`config.mk`:
```
export PLATFORM = ihp-sg13g2
export DESIGN_NAME = playback_scheduler
export DESIGN_NICKNAME = d
export VERILOG_FILES = /design/src/rtl/playback_scheduler.sv
export SDC_FILE = /design/constraint.sdc
export NUM_CORES = 1
export LEC_CHECK = 0
export BUFFER_PORTS_ARGS = -buffer_cell sg13g2_buf_2
export CORE_ASPECT_RATIO = 0.9
export CORE_MARGIN = 17
export CORE_UTILIZATION = 45
export DETAILED_ROUTE_END_ITERATION = 10
export PLACE_DENSITY = 0.68
export SYNTH_ARGS = -nofsm -noshare
export SYNTH_HDL_FRONTEND = slang
export SYNTH_SLANG_ARGS = --single-unit
```
`constraint.sdc`:
```
create_clock -name clk -period 3.3 [get_ports clk]
set_input_delay 0.165 -clock clk [delete_from_list [all_inputs] [get_ports clk]]
set_output_delay 0.165 -clock clk [all_outputs]
set_load 0.01 [all_outputs]
```
`src/rtl/playback_scheduler.sv`:
```
// Drum-machine sequencer core: tempo-driven step launches (PLAY), button-edge
// triggers (RAW), per-voice gate timing with one-clock restart gap, and sample mixing.
module playback_scheduler #(
  parameter int STEPS    = 8,
  parameter int VOICES   = 4,
  parameter int GATE_LEN = 4000,
  parameter int TEMPO_W  = 16
) (
  input  logic                        clk,
  input  logic                        rst,
  input  logic [1:0]                  mode,
  input  logic [TEMPO_W-1:0]          tempo_lim,
  input  logic                        smpl_tick,
  input  logic [STEPS*VOICES-1:0]     pattern,
  input  logic [VOICES-1:0]           raw_trig,
  input  logic [VOICES*8-1:0]         voice_smpl,
  output logic [$clog2(STEPS)-1:0]    step_idx,
  output logic [STEPS-1:0]            step_onehot,
  output logic                        step_pulse,
  output logic [VOICES-1:0]           voice_en,
  output logic [7:0]                  mix_out
);

  localparam int SIW    = $clog2(STEPS);
  localparam int MIX_SH = $clog2(VOICES);
  localparam int SUMW   = 8 + MIX_SH;
  localparam int GCW    = (GATE_LEN > 1) ? $clog2(GATE_LEN) : 1;

  typedef enum logic [1:0] {
    MODE_EDIT = 2'd0,
    MODE_PLAY = 2'd1,
    MODE_RAW  = 2'd2,
    MODE_RSVD = 2'd3
  } mode_e;

  mode_e              w_mode;
  logic               w_play;
  logic               w_raw;
  logic               w_launch;
  logic [SIW-1:0]     w_step_nxt;
  logic [VOICES-1:0]  w_trig;
  logic [SUMW-1:0]    w_sum;

  logic               r_prev_play;
  logic [VOICES-1:0]  r_raw_prev;
  logic [TEMPO_W-1:0] r_tcnt;
  logic [SIW-1:0]     r_step;
  logic [STEPS-1:0]   r_onehot;
  logic               r_pulse;
  logic [VOICES-1:0]  r_en;
  logic [VOICES-1:0]  r_pend;
  logic [GCW-1:0]     r_gcnt [VOICES];
  logic [7:0]         r_mix;

  assign w_mode = mode_e'(mode);
  assign w_play = (w_mode == MODE_PLAY);
  assign w_raw  = (w_mode == MODE_RAW);

  // NOTE: every signal gets a default at the top of the block so no path leaves it unassigned (no latches).
  always_comb begin
    w_launch   = 1'b0;
    w_step_nxt = r_step;
    w_trig     = '0;
    w_sum      = '0;
    if (w_play) begin
      if (!r_prev_play) begin
        w_launch   = 1'b1;
        w_step_nxt = '0;
      end else if (r_tcnt >= tempo_lim) begin
        w_launch   = 1'b1;
        w_step_nxt = (r_step == SIW'(STEPS-1)) ? '0 : r_step + 1'b1;
      end
    end
    if (w_launch)
      w_trig = pattern[w_step_nxt*VOICES +: VOICES];
    else if (w_raw)
      w_trig = raw_trig & ~r_raw_prev;
    for (int v = 0; v < VOICES; v++)
      if (r_en[v]) w_sum = w_sum + SUMW'(voice_smpl[v*8 +: 8]);
  end

  // NOTE: state updates use non-blocking assignments so every register sees pre-edge values.
  always_ff @(posedge clk) begin
    if (!rst) begin
      r_prev_play <= 1'b0;
      r_raw_prev  <= '0;
      r_tcnt      <= '0;
      r_step      <= '0;
      r_onehot    <= STEPS'(1);
      r_pulse     <= 1'b0;
      r_en        <= '0;
      r_pend      <= '0;
      r_mix       <= '0;
      // NOTE: the gate counters are a handful of flops, not a RAM, so resetting them is cheap and safe.
      for (int v = 0; v < VOICES; v++) r_gcnt[v] <= '0;
    end else begin
      r_prev_play <= w_play;
      r_raw_prev  <= raw_trig;
      r_pulse     <= w_launch;
      if (w_launch) begin
        r_step   <= w_step_nxt;
        r_onehot <= STEPS'(1) << w_step_nxt;
      end
      if (w_play) r_tcnt <= w_launch ? '0 : r_tcnt + 1'b1;
      else        r_tcnt <= '0;
      if (smpl_tick) r_mix <= w_sum[MIX_SH +: 8];

      // Retrigger of a sounding voice forces one low clock so the sample restarts.
      for (int v = 0; v < VOICES; v++) begin
        if (!w_play && !w_raw) begin
          r_en[v]   <= 1'b0;
          r_pend[v] <= 1'b0;
          r_gcnt[v] <= '0;
        end else if (r_pend[v]) begin
          r_en[v]   <= 1'b1;
          r_pend[v] <= 1'b0;
          r_gcnt[v] <= '0;
        end else if (w_trig[v]) begin
          if (r_en[v]) begin
            r_en[v]   <= 1'b0;
            r_pend[v] <= 1'b1;
          end else begin
            r_en[v]   <= 1'b1;
            r_gcnt[v] <= '0;
          end
        end else if (r_en[v] && smpl_tick) begin
          if (r_gcnt[v] == GCW'(GATE_LEN-1)) begin
            r_en[v]   <= 1'b0;
            r_gcnt[v] <= '0;
          end else begin
            r_gcnt[v] <= r_gcnt[v] + 1'b1;
          end
        end
      end
    end
  end

  assign step_idx    = r_step;
  assign step_onehot = r_onehot;
  assign step_pulse  = r_pulse;
  assign voice_en    = r_en;
  assign mix_out     = r_mix;

endmodule

```
==> flow_summary.yaml, run 1 <==
status:
  outcome: "finished with violations"
  violations: "max-fanout violations"
timing:
  rsz0062_at_grt: "no"
  post-route-min-period_ps: 2890
  whs_ps: 45.9
  final-hold-violation-count: 0
  fin_crit_sh: 0.877
  slew_headroom: 0.819
  finalSetupViolations: 0
  drv_fanout: 1
  setup_tns_ps: 0
  finalMaxSlewViolations: 0
  fin_ws_ps: 406
  max_freq_mhz: 346
  max_slew.worst_pin.slew_ps: 454
  clock_skew_ps: 10.2
power_and_ir_drop:
  switching_share: 0.176
  peakVddDrop_mv: 3.78
  powerDensity_mw_per_mm2: 182
  p_total_mw: 2.96
  p_int_mw: 2.44
  clkPwrFrac: 0.375
  power.switching_uw: 522
  p_seq_frac: 0.543
  p_leak_nw: 939
  combPwrFrac: 0.082
logic_synthesis:
  synth_top_area_frac: 0.338
  synth-seq-area-share: 0.338
  yosysTopAreaCell: "dfrbpq_1"
  synth.area.top_cells: "dfrbpq_1 (34%), o21ai_1 (7.2%), nor2_1 (6.5%), nand2_1 (4.8%), a21oi_1 (4.5%)"
  yosys.cell_count.top_type: "nor2_1"
  synth_cell_types: 34
  avgSynthCellArea_um2: 13.0
  netlist_instances: 1081
  ys.flop_type: "dfrbpq_1"
  ys_seq_elements: 97
  yosys_warnings: 1
  syn-cell-area_mm2: 0.0141
  synth_common_cells: "nor2_1 (125), o21ai_1 (112), dfrbpq_1 (97)"
finish:
  utilization: 0.539
  fin_nets: 1370
  diodes: 0
  area_growth_pct: 15.8
  drive_above_1_share: 0.107
  multi_input_area_mm2: 0.00815
  register_area_mm2: 0.00475
  nFillCells: 1774
critical_path:
  required_ps: 3470
  crit_type: "reg2reg"
  cp_max_fo: 8
  arrival_ps: 3060
  start_kind: "flop"
  cp-end-kind: "flop"
die:
  die_area_mm2: 0.0444
  rows: 43
  pin_count: 113
  die_y_um: 202
  initial_core_util: 0.465
  core_area_mm2: 0.0302
  n_tap_cell: 0
  die_x_um: 220
clock_network:
  clock_latency_ps: 300
  ctsHoldBuffers: 0
  cts-root-buf: "buf_8"
  path_clk_slew_ps: 30
  ctsResizeCount: 0
  postCtsSetupRepairBufs: 0
  clock-sinks: 97
  htree_num_levels: 4
  cts_tree: "done"
  clock_path_buffers: 2
  numCtsBuffers: 17
route:
  wl_per_cell_um: 21.4
  drc_errors: 0
  ant_nets: 0
  vias_per_cell: 5.78
  routed_wl_um: 27700
  dr.pass1.iters: 4
  first_iter_violations: 464
  vias: 7475
grt:
  antenna_found_initial: 0
  grt_use_total: 0.0830
  grt_first_pass_wirelength_um: 44900
  grt_start_max_net_pins: 17
  grt_overflow: 0
  grt_pass1_vias: 7457
place:
  routabilityCongestion: 0.499
  pre_cts_ws_ps: 291
  dp_hpwl_um: 22400
  io_buffers: 112
flow_run:
  max_cap_viol_count: 0
min_path:
  worstHoldPathType: "in2reg"
## worst paths after layout
path	slack, ps	end	depth (start not counted)	start
hold reg to reg	290	step_onehot[5]$_SDFFE_PN0P_	2	step_onehot[5]$_SDFFE_PN0P_
hold / removal	50	r_raw_prev[3]$_SDFF_PN0_	2	raw_trig[3]
setup / recovery	410	mix_out[5]$_SDFFE_PN0P_	16	voice_en[1]$_SDFFE_PP0P_
setup reg to reg	410	mix_out[5]$_SDFFE_PN0P_	16	voice_en[1]$_SDFFE_PP0P_
## metal layers
metal / vias up / routed length, um / track usage
Metal1: 4100 / - / -
Metal2: 3256 / 15300 / 0.206
Metal3: 117 / 11800 / 0.132
Metal4: 2 / 540 / 0
Metal5: - / 48 / 0
## power groups by stage
stage	Combinational [mW]	Sequential [mW]	Clock (mW)
final	0.241	1.61	1.11
after global routing	0.271	1.61	1.18
after CTS	0.239	1.61	1.14
after detailed placement	0.238	1.62	0
after global placement	0.236	1.62	0
after floorplan	0.167	1.62	0
## placed cells by master (no fill, tap or decap), drive strengths merged, types with 38 or more instances in the layout
cell and n:
nor2 125, nand3 55, inv 90, a21o 38, a21oi 75, buf 180, dfrbpq 97, o21ai 112
tiehi 97, nand2 93
## layout make-up
cell class,instances,share of cell area
Clock buffer,17,0.0461
Clock inverter,15,0.00502
Inverter,75,0.0251
Multi-Input combinational cell,829,0.501
Sequential cell,97,0.292
Tie cell,97,0.0433
Timing Repair Buffer,164,0.0874
## worst max-delay path, cell delays in order (launching register included)
cell	delay [ps]
dfrbpq_1	230
buf_1	160
buf_1	180
nand3_1	100
mux2_1	140
a22oi_1	240
nor2_1	200
nor4_1	170
a221oi_1	140
o21ai_1	250
nand2_1	120
a221oi_1	280
o21ai_1	130
nand3_1	90
nand3_1	120
xor2_1	140
a21oi_2	80
## sequential cells by signal, summed over array words and instances, names as in the netlist
register,count
step_idx,3
step_pulse,1
r_prev_play,1
r_raw_prev,4
r_gcnt,48
step_onehot,8
r_pend,4
r_tcnt,16
voice_en,4
mix_out,8
## kinds of logic (layout without fill, tap and decap cells)
kind of cell,Yosys count,after routing,share of synthesized area
AND/OR/NAND/NOR,496,496,0.311
flip-flops,97,97,0.338
AO/OA/AOI/OAI,265,265,0.193
XOR/XNOR,46,46,0.0475
buffers and inverters,154,271,0.0812
multiplexers,22,22,0.0284
other,1,97,0.000517
## stage by stage
step                instance area [um^2]  std cells
floorplan                          14700       1177
global placement                   15400       1261
detailed placement                 15400       1261
CTS                                16300       1293
global route                       16300       1294
finish                             16300       1294
(Power assumes the default switching activity.)
==> inputs of run 2 (changes only) <==
--- a/config.mk
+++ b/config.mk
@@ -5,12 +5,13 @@
 export SDC_FILE = /design/constraint.sdc
 export NUM_CORES = 1
 export LEC_CHECK = 0
+export ABC_AREA = 1
 export BUFFER_PORTS_ARGS = -buffer_cell sg13g2_buf_2
 export CORE_ASPECT_RATIO = 0.9
 export CORE_MARGIN = 17
 export CORE_UTILIZATION = 45
 export DETAILED_ROUTE_END_ITERATION = 10
-export PLACE_DENSITY = 0.68
+export PLACE_DENSITY = 0.69
 export SYNTH_ARGS = -nofsm -noshare
 export SYNTH_HDL_FRONTEND = slang
 export SYNTH_SLANG_ARGS = --single-unit
==> flow_summary.yaml, run 2 <==
die:
  rows: 41
  die_y_um: 192
  n_tap_cell: 0
  die_x_um: 210
  die_area_mm2: 0.0402
  core_area_mm2: 0.0272
  pin_count: 113
  initial_core_util: 0.460
logic_synthesis:
  synth-seq-area-share: 0.381
  synth.area.top_cells: "dfrbpq_1 (38%), nand2_1 (13%), nand3_1 (9.5%), inv_1 (4.8%), xnor2_1 (4.4%)"
  yosys_warnings: 1
  synthMuxAreaShare: 0
  yosysTopAreaCell: "dfrbpq_1"
  synth_cell_types: 34
  synth-compound-area-share: 0.0642
  ys_seq_elements: 97
  netlist_instances: 958
  syn-cell-area_mm2: 0.0125
  yosys.cell_count.top_type: "nand2_1"
  synth-xor-area-share: 0.0628
  yosys.area_share.simple: 0.399
  avgSynthCellArea_um2: 13.0
  ys.flop_type: "dfrbpq_1"
  synth_common_cells: "nand2_1 (217), nand3_1 (130), inv_1 (110)"
  synth_comb_area_leader: "simple AND/OR/NAND/NOR gates"
  synth_top_area_frac: 0.381
power_and_ir_drop:
  p_leak_nw: 842
  powerDensity_mw_per_mm2: 197
  peakVddDrop_mv: 13.8
  p_total_mw: 2.92
place:
  pre_cts_ws_ps: 485
  dp_hpwl_um: 19300
  io_buffers: 112
  dp_cells: 1169
  routabilityCongestion: 0.504
finish:
  diodes: 0
  top_regs: "r_gcnt (48), r_tcnt (16)"
  fin_nets: 1278
  largest_reg_flops: 48
  register_area_mm2: 0.00475
  layout_common_cells: "nand2_1 (217), nand3_1 (130), inv_1 (125)"
  regMostFlops: "r_gcnt"
  layout_commonest_cell: "nand2_1"
  drive_above_1_share: 0.187
  fin_cells: 1202
  nFillCells: 1570
  multi_input_area_mm2: 0.00657
  area_growth_pct: 18.6
clock_network:
  clock-sinks: 97
  numCtsBuffers: 17
  path_clk_slew_ps: 30
  htree_num_levels: 4
  clock_latency_ps: 300
  postCtsSetupRepairBufs: 0
  cts_tree: "done"
  clock_path_buffers: 2
  cts-root-buf: "buf_8"
status:
  outcome: "finished with violations"
  violations: "max-fanout violations"
route:
  routed_wl_um: 23500
  ant_nets: 0
  first_iter_violations: 272
  wl_per_cell_um: 19.6
  dr.pass1.iters: 4
  drc_errors: 0
  vias_per_cell: 5.21
  vias: 6263
critical_path:
  worst_path_largest_cell_delay_ps: 300
  path_buf_inv: 3
  crit_type: "reg2reg"
  slowest_stage: "buf_1"
  cp-end-kind: "flop"
  arrival_ps: 3000
  required_ps: 3480
  cp_max_fo: 8
  critPathTopFamily: "simple AND/OR/NAND/NOR gates"
  start_kind: "flop"
grt:
  grt_use_total: 0.0788
  grt_pass1_vias: 6348
  grt_first_pass_wirelength_um: 37500
  antenna_found_initial: 0
  grt_start_max_net_pins: 17
  grt_overflow: 0
timing:
  final-hold-violation-count: 0
  finalMaxSlewViolations: 0
  post-route-min-period_ps: 2830
  setup_tns_ps: 0
  max_slew.worst_pin.slew_ps: 357
  slew_headroom: 0.858
  fin_ws_ps: 472
  rsz0062_at_grt: "no"
  drv_fanout: 1
  fin_crit_sh: 0.857
  max_freq_mhz: 354
  clock_skew_ps: 9.72
  finalSetupViolations: 0
flow_run:
  max_cap_viol_count: 0
min_path:
  worstHoldPathType: "in2reg"
## run 2: cell types whose count changed after synthesis, sizes merged, moves of 30 or more
cell | previous run | this run
o21ai | 112 | 16
nor2 | 125 | 84
and2 | 31 | 1
buf | 79 | 31
a21o | 38 | 0
nand2 | 93 | 267
inv | 75 | 118
nand3 | 55 | 130
## run 2: path summary, 6_finish.rpt
path	endpoint	slack, ps	start	depth (start not counted)
worst max-delay path	r_gcnt[1][8]$_SDFFCE_PN0P_	470	r_tcnt[3]$_SDFF_PP0_	28
worst min-delay path	r_raw_prev[1]$_SDFF_PN0_	30	raw_trig[1]	3
worst max register to register	r_gcnt[1][8]$_SDFFCE_PN0P_	470	r_tcnt[3]$_SDFF_PP0_	28
worst min register to register	r_gcnt[2][5]$_SDFFCE_PN0P_	290	r_gcnt[2][5]$_SDFFCE_PN0P_	2
## run 2: logic make-up (layout without fill, tap and decap cells)
group                     Yosys count  after routing
AOI/OAI and AO/OA                  78             78
xor gates and xnor gates           54             54
buffers and inverters             149            297
DFF                                97             97
other                               1             97
and+or+nand+nor                   579            579
## run 2: layout make-up
cell class,count,area share
tie,97,0.0476
clock buffer,17,0.0506
multi-input combinational,711,0.444
clock inverter,15,0.00552
timing repair buffer,147,0.0864
sequential,97,0.321
inverter,118,0.0449
## run 2: worst min-delay path, cell delays in order
cell     delay, ps
buf_2           60
nand2_1         30
inv_1           30
## run 2: repair_timing
item / CTS / global route
gates resized for setup: 0 / 0
hold buffers: 1 / 0
hold endpoints to repair: 1 / 0
## run 2: stage by stage
stage                     cell area, um^2   util  hold slack, ps
after floorplan                     13200      -             248
after global placement              14000  0.514             283
after detailed placement            14000  0.514             286
after CTS                           14800  0.545            8.70
after global routing                14800  0.545            18.2
final                               14800  0.545            29.2
## run 2: metal layers
metal,part of all wire,vias to the layer above,routed length (um),track usage
Metal1,-,3529,-,-
Metal2,0.56,2632,13200,0.199
Metal3,0.42,102,9860,0.125
Metal4,0.021,0,499,0.00124
Metal5,0,-,0,0
## run 2: power by group
part | internal [mW] | switching, mW
logic | 0.0792 | 0.121
registers | 1.61 | 0.00649
clock network | 0.739 | 0.370
==> inputs of run 3 (changes only) <==
--- a/config.mk
+++ b/config.mk
@@ -9,9 +9,10 @@
 export BUFFER_PORTS_ARGS = -buffer_cell sg13g2_buf_2
 export CORE_ASPECT_RATIO = 0.9
 export CORE_MARGIN = 17
-export CORE_UTILIZATION = 45
+export CORE_UTILIZATION = 41
+export CTS_CLUSTER_SIZE = 5
 export DETAILED_ROUTE_END_ITERATION = 10
-export PLACE_DENSITY = 0.69
+export PLACE_DENSITY = 0.64
 export SYNTH_ARGS = -nofsm -noshare
 export SYNTH_HDL_FRONTEND = slang
 export SYNTH_SLANG_ARGS = --single-unit
==> flow_summary.yaml, run 3 (synthesis results as in run 2) <==
place:
  dp_hpwl_um: 19200
  io_buffers: 112
  routabilityCongestion: 0.460
  place_area_mm2: 0.0140
route:
  wl_per_cell_um: 19.5
  drc_errors: 0
  vias: 6303
  dr.pass1.iters: 6
  routed_wl_um: 23400
  ant_nets: 0
  first_iter_violations: 218
  vias_per_cell: 5.24
finish:
  regMostFlops: "r_gcnt"
  layout_commonest_cell: "nand2_1"
  fin_nets: 1278
  top_regs: "r_gcnt (48), r_tcnt (16)"
  layout_common_cells: "nand2_1 (217), nand3_1 (130), inv_1 (125)"
  stdcell_area_mm2: 0.0148
  diodes: 0
  area_growth_pct: 18.5
  nFillCells: 1858
  largest_reg_flops: 48
  drive_above_1_share: 0.187
die:
  die_y_um: 200
  initial_core_util: 0.419
  n_tap_cell: 0
  rows: 43
  core_area_mm2: 0.0298
  die_area_mm2: 0.0435
  pin_count: 113
  die_x_um: 218
status:
  violations: "max-fanout violations"
  outcome: "finished with violations"
grt:
  antenna_found_initial: 0
  grt_start_max_net_pins: 17
  grt_first_pass_wirelength_um: 38000
  grt_overflow: 0
  grt_use_total: 0.0734
  grt_pass1_vias: 6450
clock_network:
  path_clk_slew_ps: 30
  clock-sinks: 97
  cts-root-buf: "buf_8"
  htree_num_levels: 4
  postCtsSetupRepairBufs: 0
  clock_path_buffers: 2
  numCtsBuffers: 17
  ctsHoldBuffers: 0
  clock_latency_ps: 300
  cts_tree: "done"
  ctsResizeCount: 0
timing:
  max_slew.worst_pin.slew_ps: 368
  drv_fanout: 1
  final-hold-violation-count: 0
  finalMaxSlewViolations: 0
  rsz0062_at_grt: "no"
  setup_tns_ps: 0
  finalSetupViolations: 0
  max_freq_mhz: 360
  slew_headroom: 0.853
  post-route-min-period_ps: 2780
  clock_skew_ps: 4.39
  fin_crit_sh: 0.842
power_and_ir_drop:
  p_leak_nw: 992
  powerDensity_mw_per_mm2: 198
  peakVddDrop_mv: 13.2
critical_path:
  crit_type: "reg2reg"
  required_ps: 3480
  start_kind: "flop"
  arrival_ps: 2960
  cp_max_fo: 8
  cp-end-kind: "flop"
min_path:
  worstHoldPathType: "in2reg"
flow_run:
  max_cap_viol_count: 0
## run 3: changes by cell type in the layout (fill, tap and decap cells not counted), sizes merged
cell / previous run / this run
buf: 163 / 164
dlygate4sd3: 1 / 0
## run 3: final cells by class
type,instances,area (um^2),area share
clock buffers,17,749,0.0507
tie cells,97,704,0.0476
repair buffers,147,1270,0.0859
flip-flops and latches,97,4750,0.321
clock inverters,15,81.6,0.00552
inverters,118,664,0.0449
multi-input cells,711,6570,0.444
## run 3: routing by layer
layer / global-route usage / vias to the layer above / share of wire / wire length [um]
Metal1: - / 3527 / - / -
Metal2: 0.183 / 2687 / 0.55 / 12800
Metal5: 0 / - / 0.00051 / 12
Metal4: 0 / 2 / 0.021 / 483
Metal3: 0.118 / 87 / 0.43 / 10100
## run 3: worst paths after layout
| check | startpoint | end | slack [ps] | cells past startpoint |
|---|---|---|---|---|
| worst min register to register | r_pend[0]$_SDFF_PP0_ | r_pend[0]$_SDFF_PP0_ | 290 | 1 |
| worst max-delay path | r_tcnt[3]$_SDFF_PP0_ | r_gcnt[1][0]$_SDFFCE_PN0P_ | 520 | 26 |
| worst max register to register | r_tcnt[3]$_SDFF_PP0_ | r_gcnt[1][0]$_SDFFCE_PN0P_ | 520 | 26 |
| worst min-delay path | raw_trig[1] | r_raw_prev[1]$_SDFF_PN0_ | 20 | 3 |
## run 3: worst max-delay path: stages, from the launching register on
cell and delay (ps):
dfrbpq_1 210, nor2_2 50, a21oi_1 70, nand3_1 90, nand2_1 70, nand2_1 50
nand2_1 40, nand2_1 60, nand2_2 40, nand2_2 50, nand2_2 40, nand2b_2 50
nand2_2 30, nand2_2 50, nand2_2 50, nand4_1 120, nand3_1 160, nor2_2 70
buf_1 150, a22oi_1 110, a21oi_1 80, nand2_1 80, nand3_1 270, nor3_2 310
buf_1 250, nand2b_1 90, nand2_1 40
## run 3: metrics by stage
stage / hold slack [ps] / power [mW] / setup WS [ps] / util / std cells
after floorplan: 248 / 1.76 / 1210 / - / 1054
after global placement: 280 / 1.82 / 595 / 0.468 / 1170
after detailed placement: 282 / 1.83 / 495 / 0.468 / 1170
after CTS: 2.83 / 2.95 / 494 / 0.496 / 1202
after global routing: 8.35 / 3.02 / 165 / 0.496 / 1202
final: 23.2 / 2.92 / 520 / 0.496 / 1202
## run 3: where the power goes
part | switching [mW] | internal, mW
sequential | 0.00618 | 1.61
combinational | 0.120 | 0.0787
clock | 0.370 | 0.739
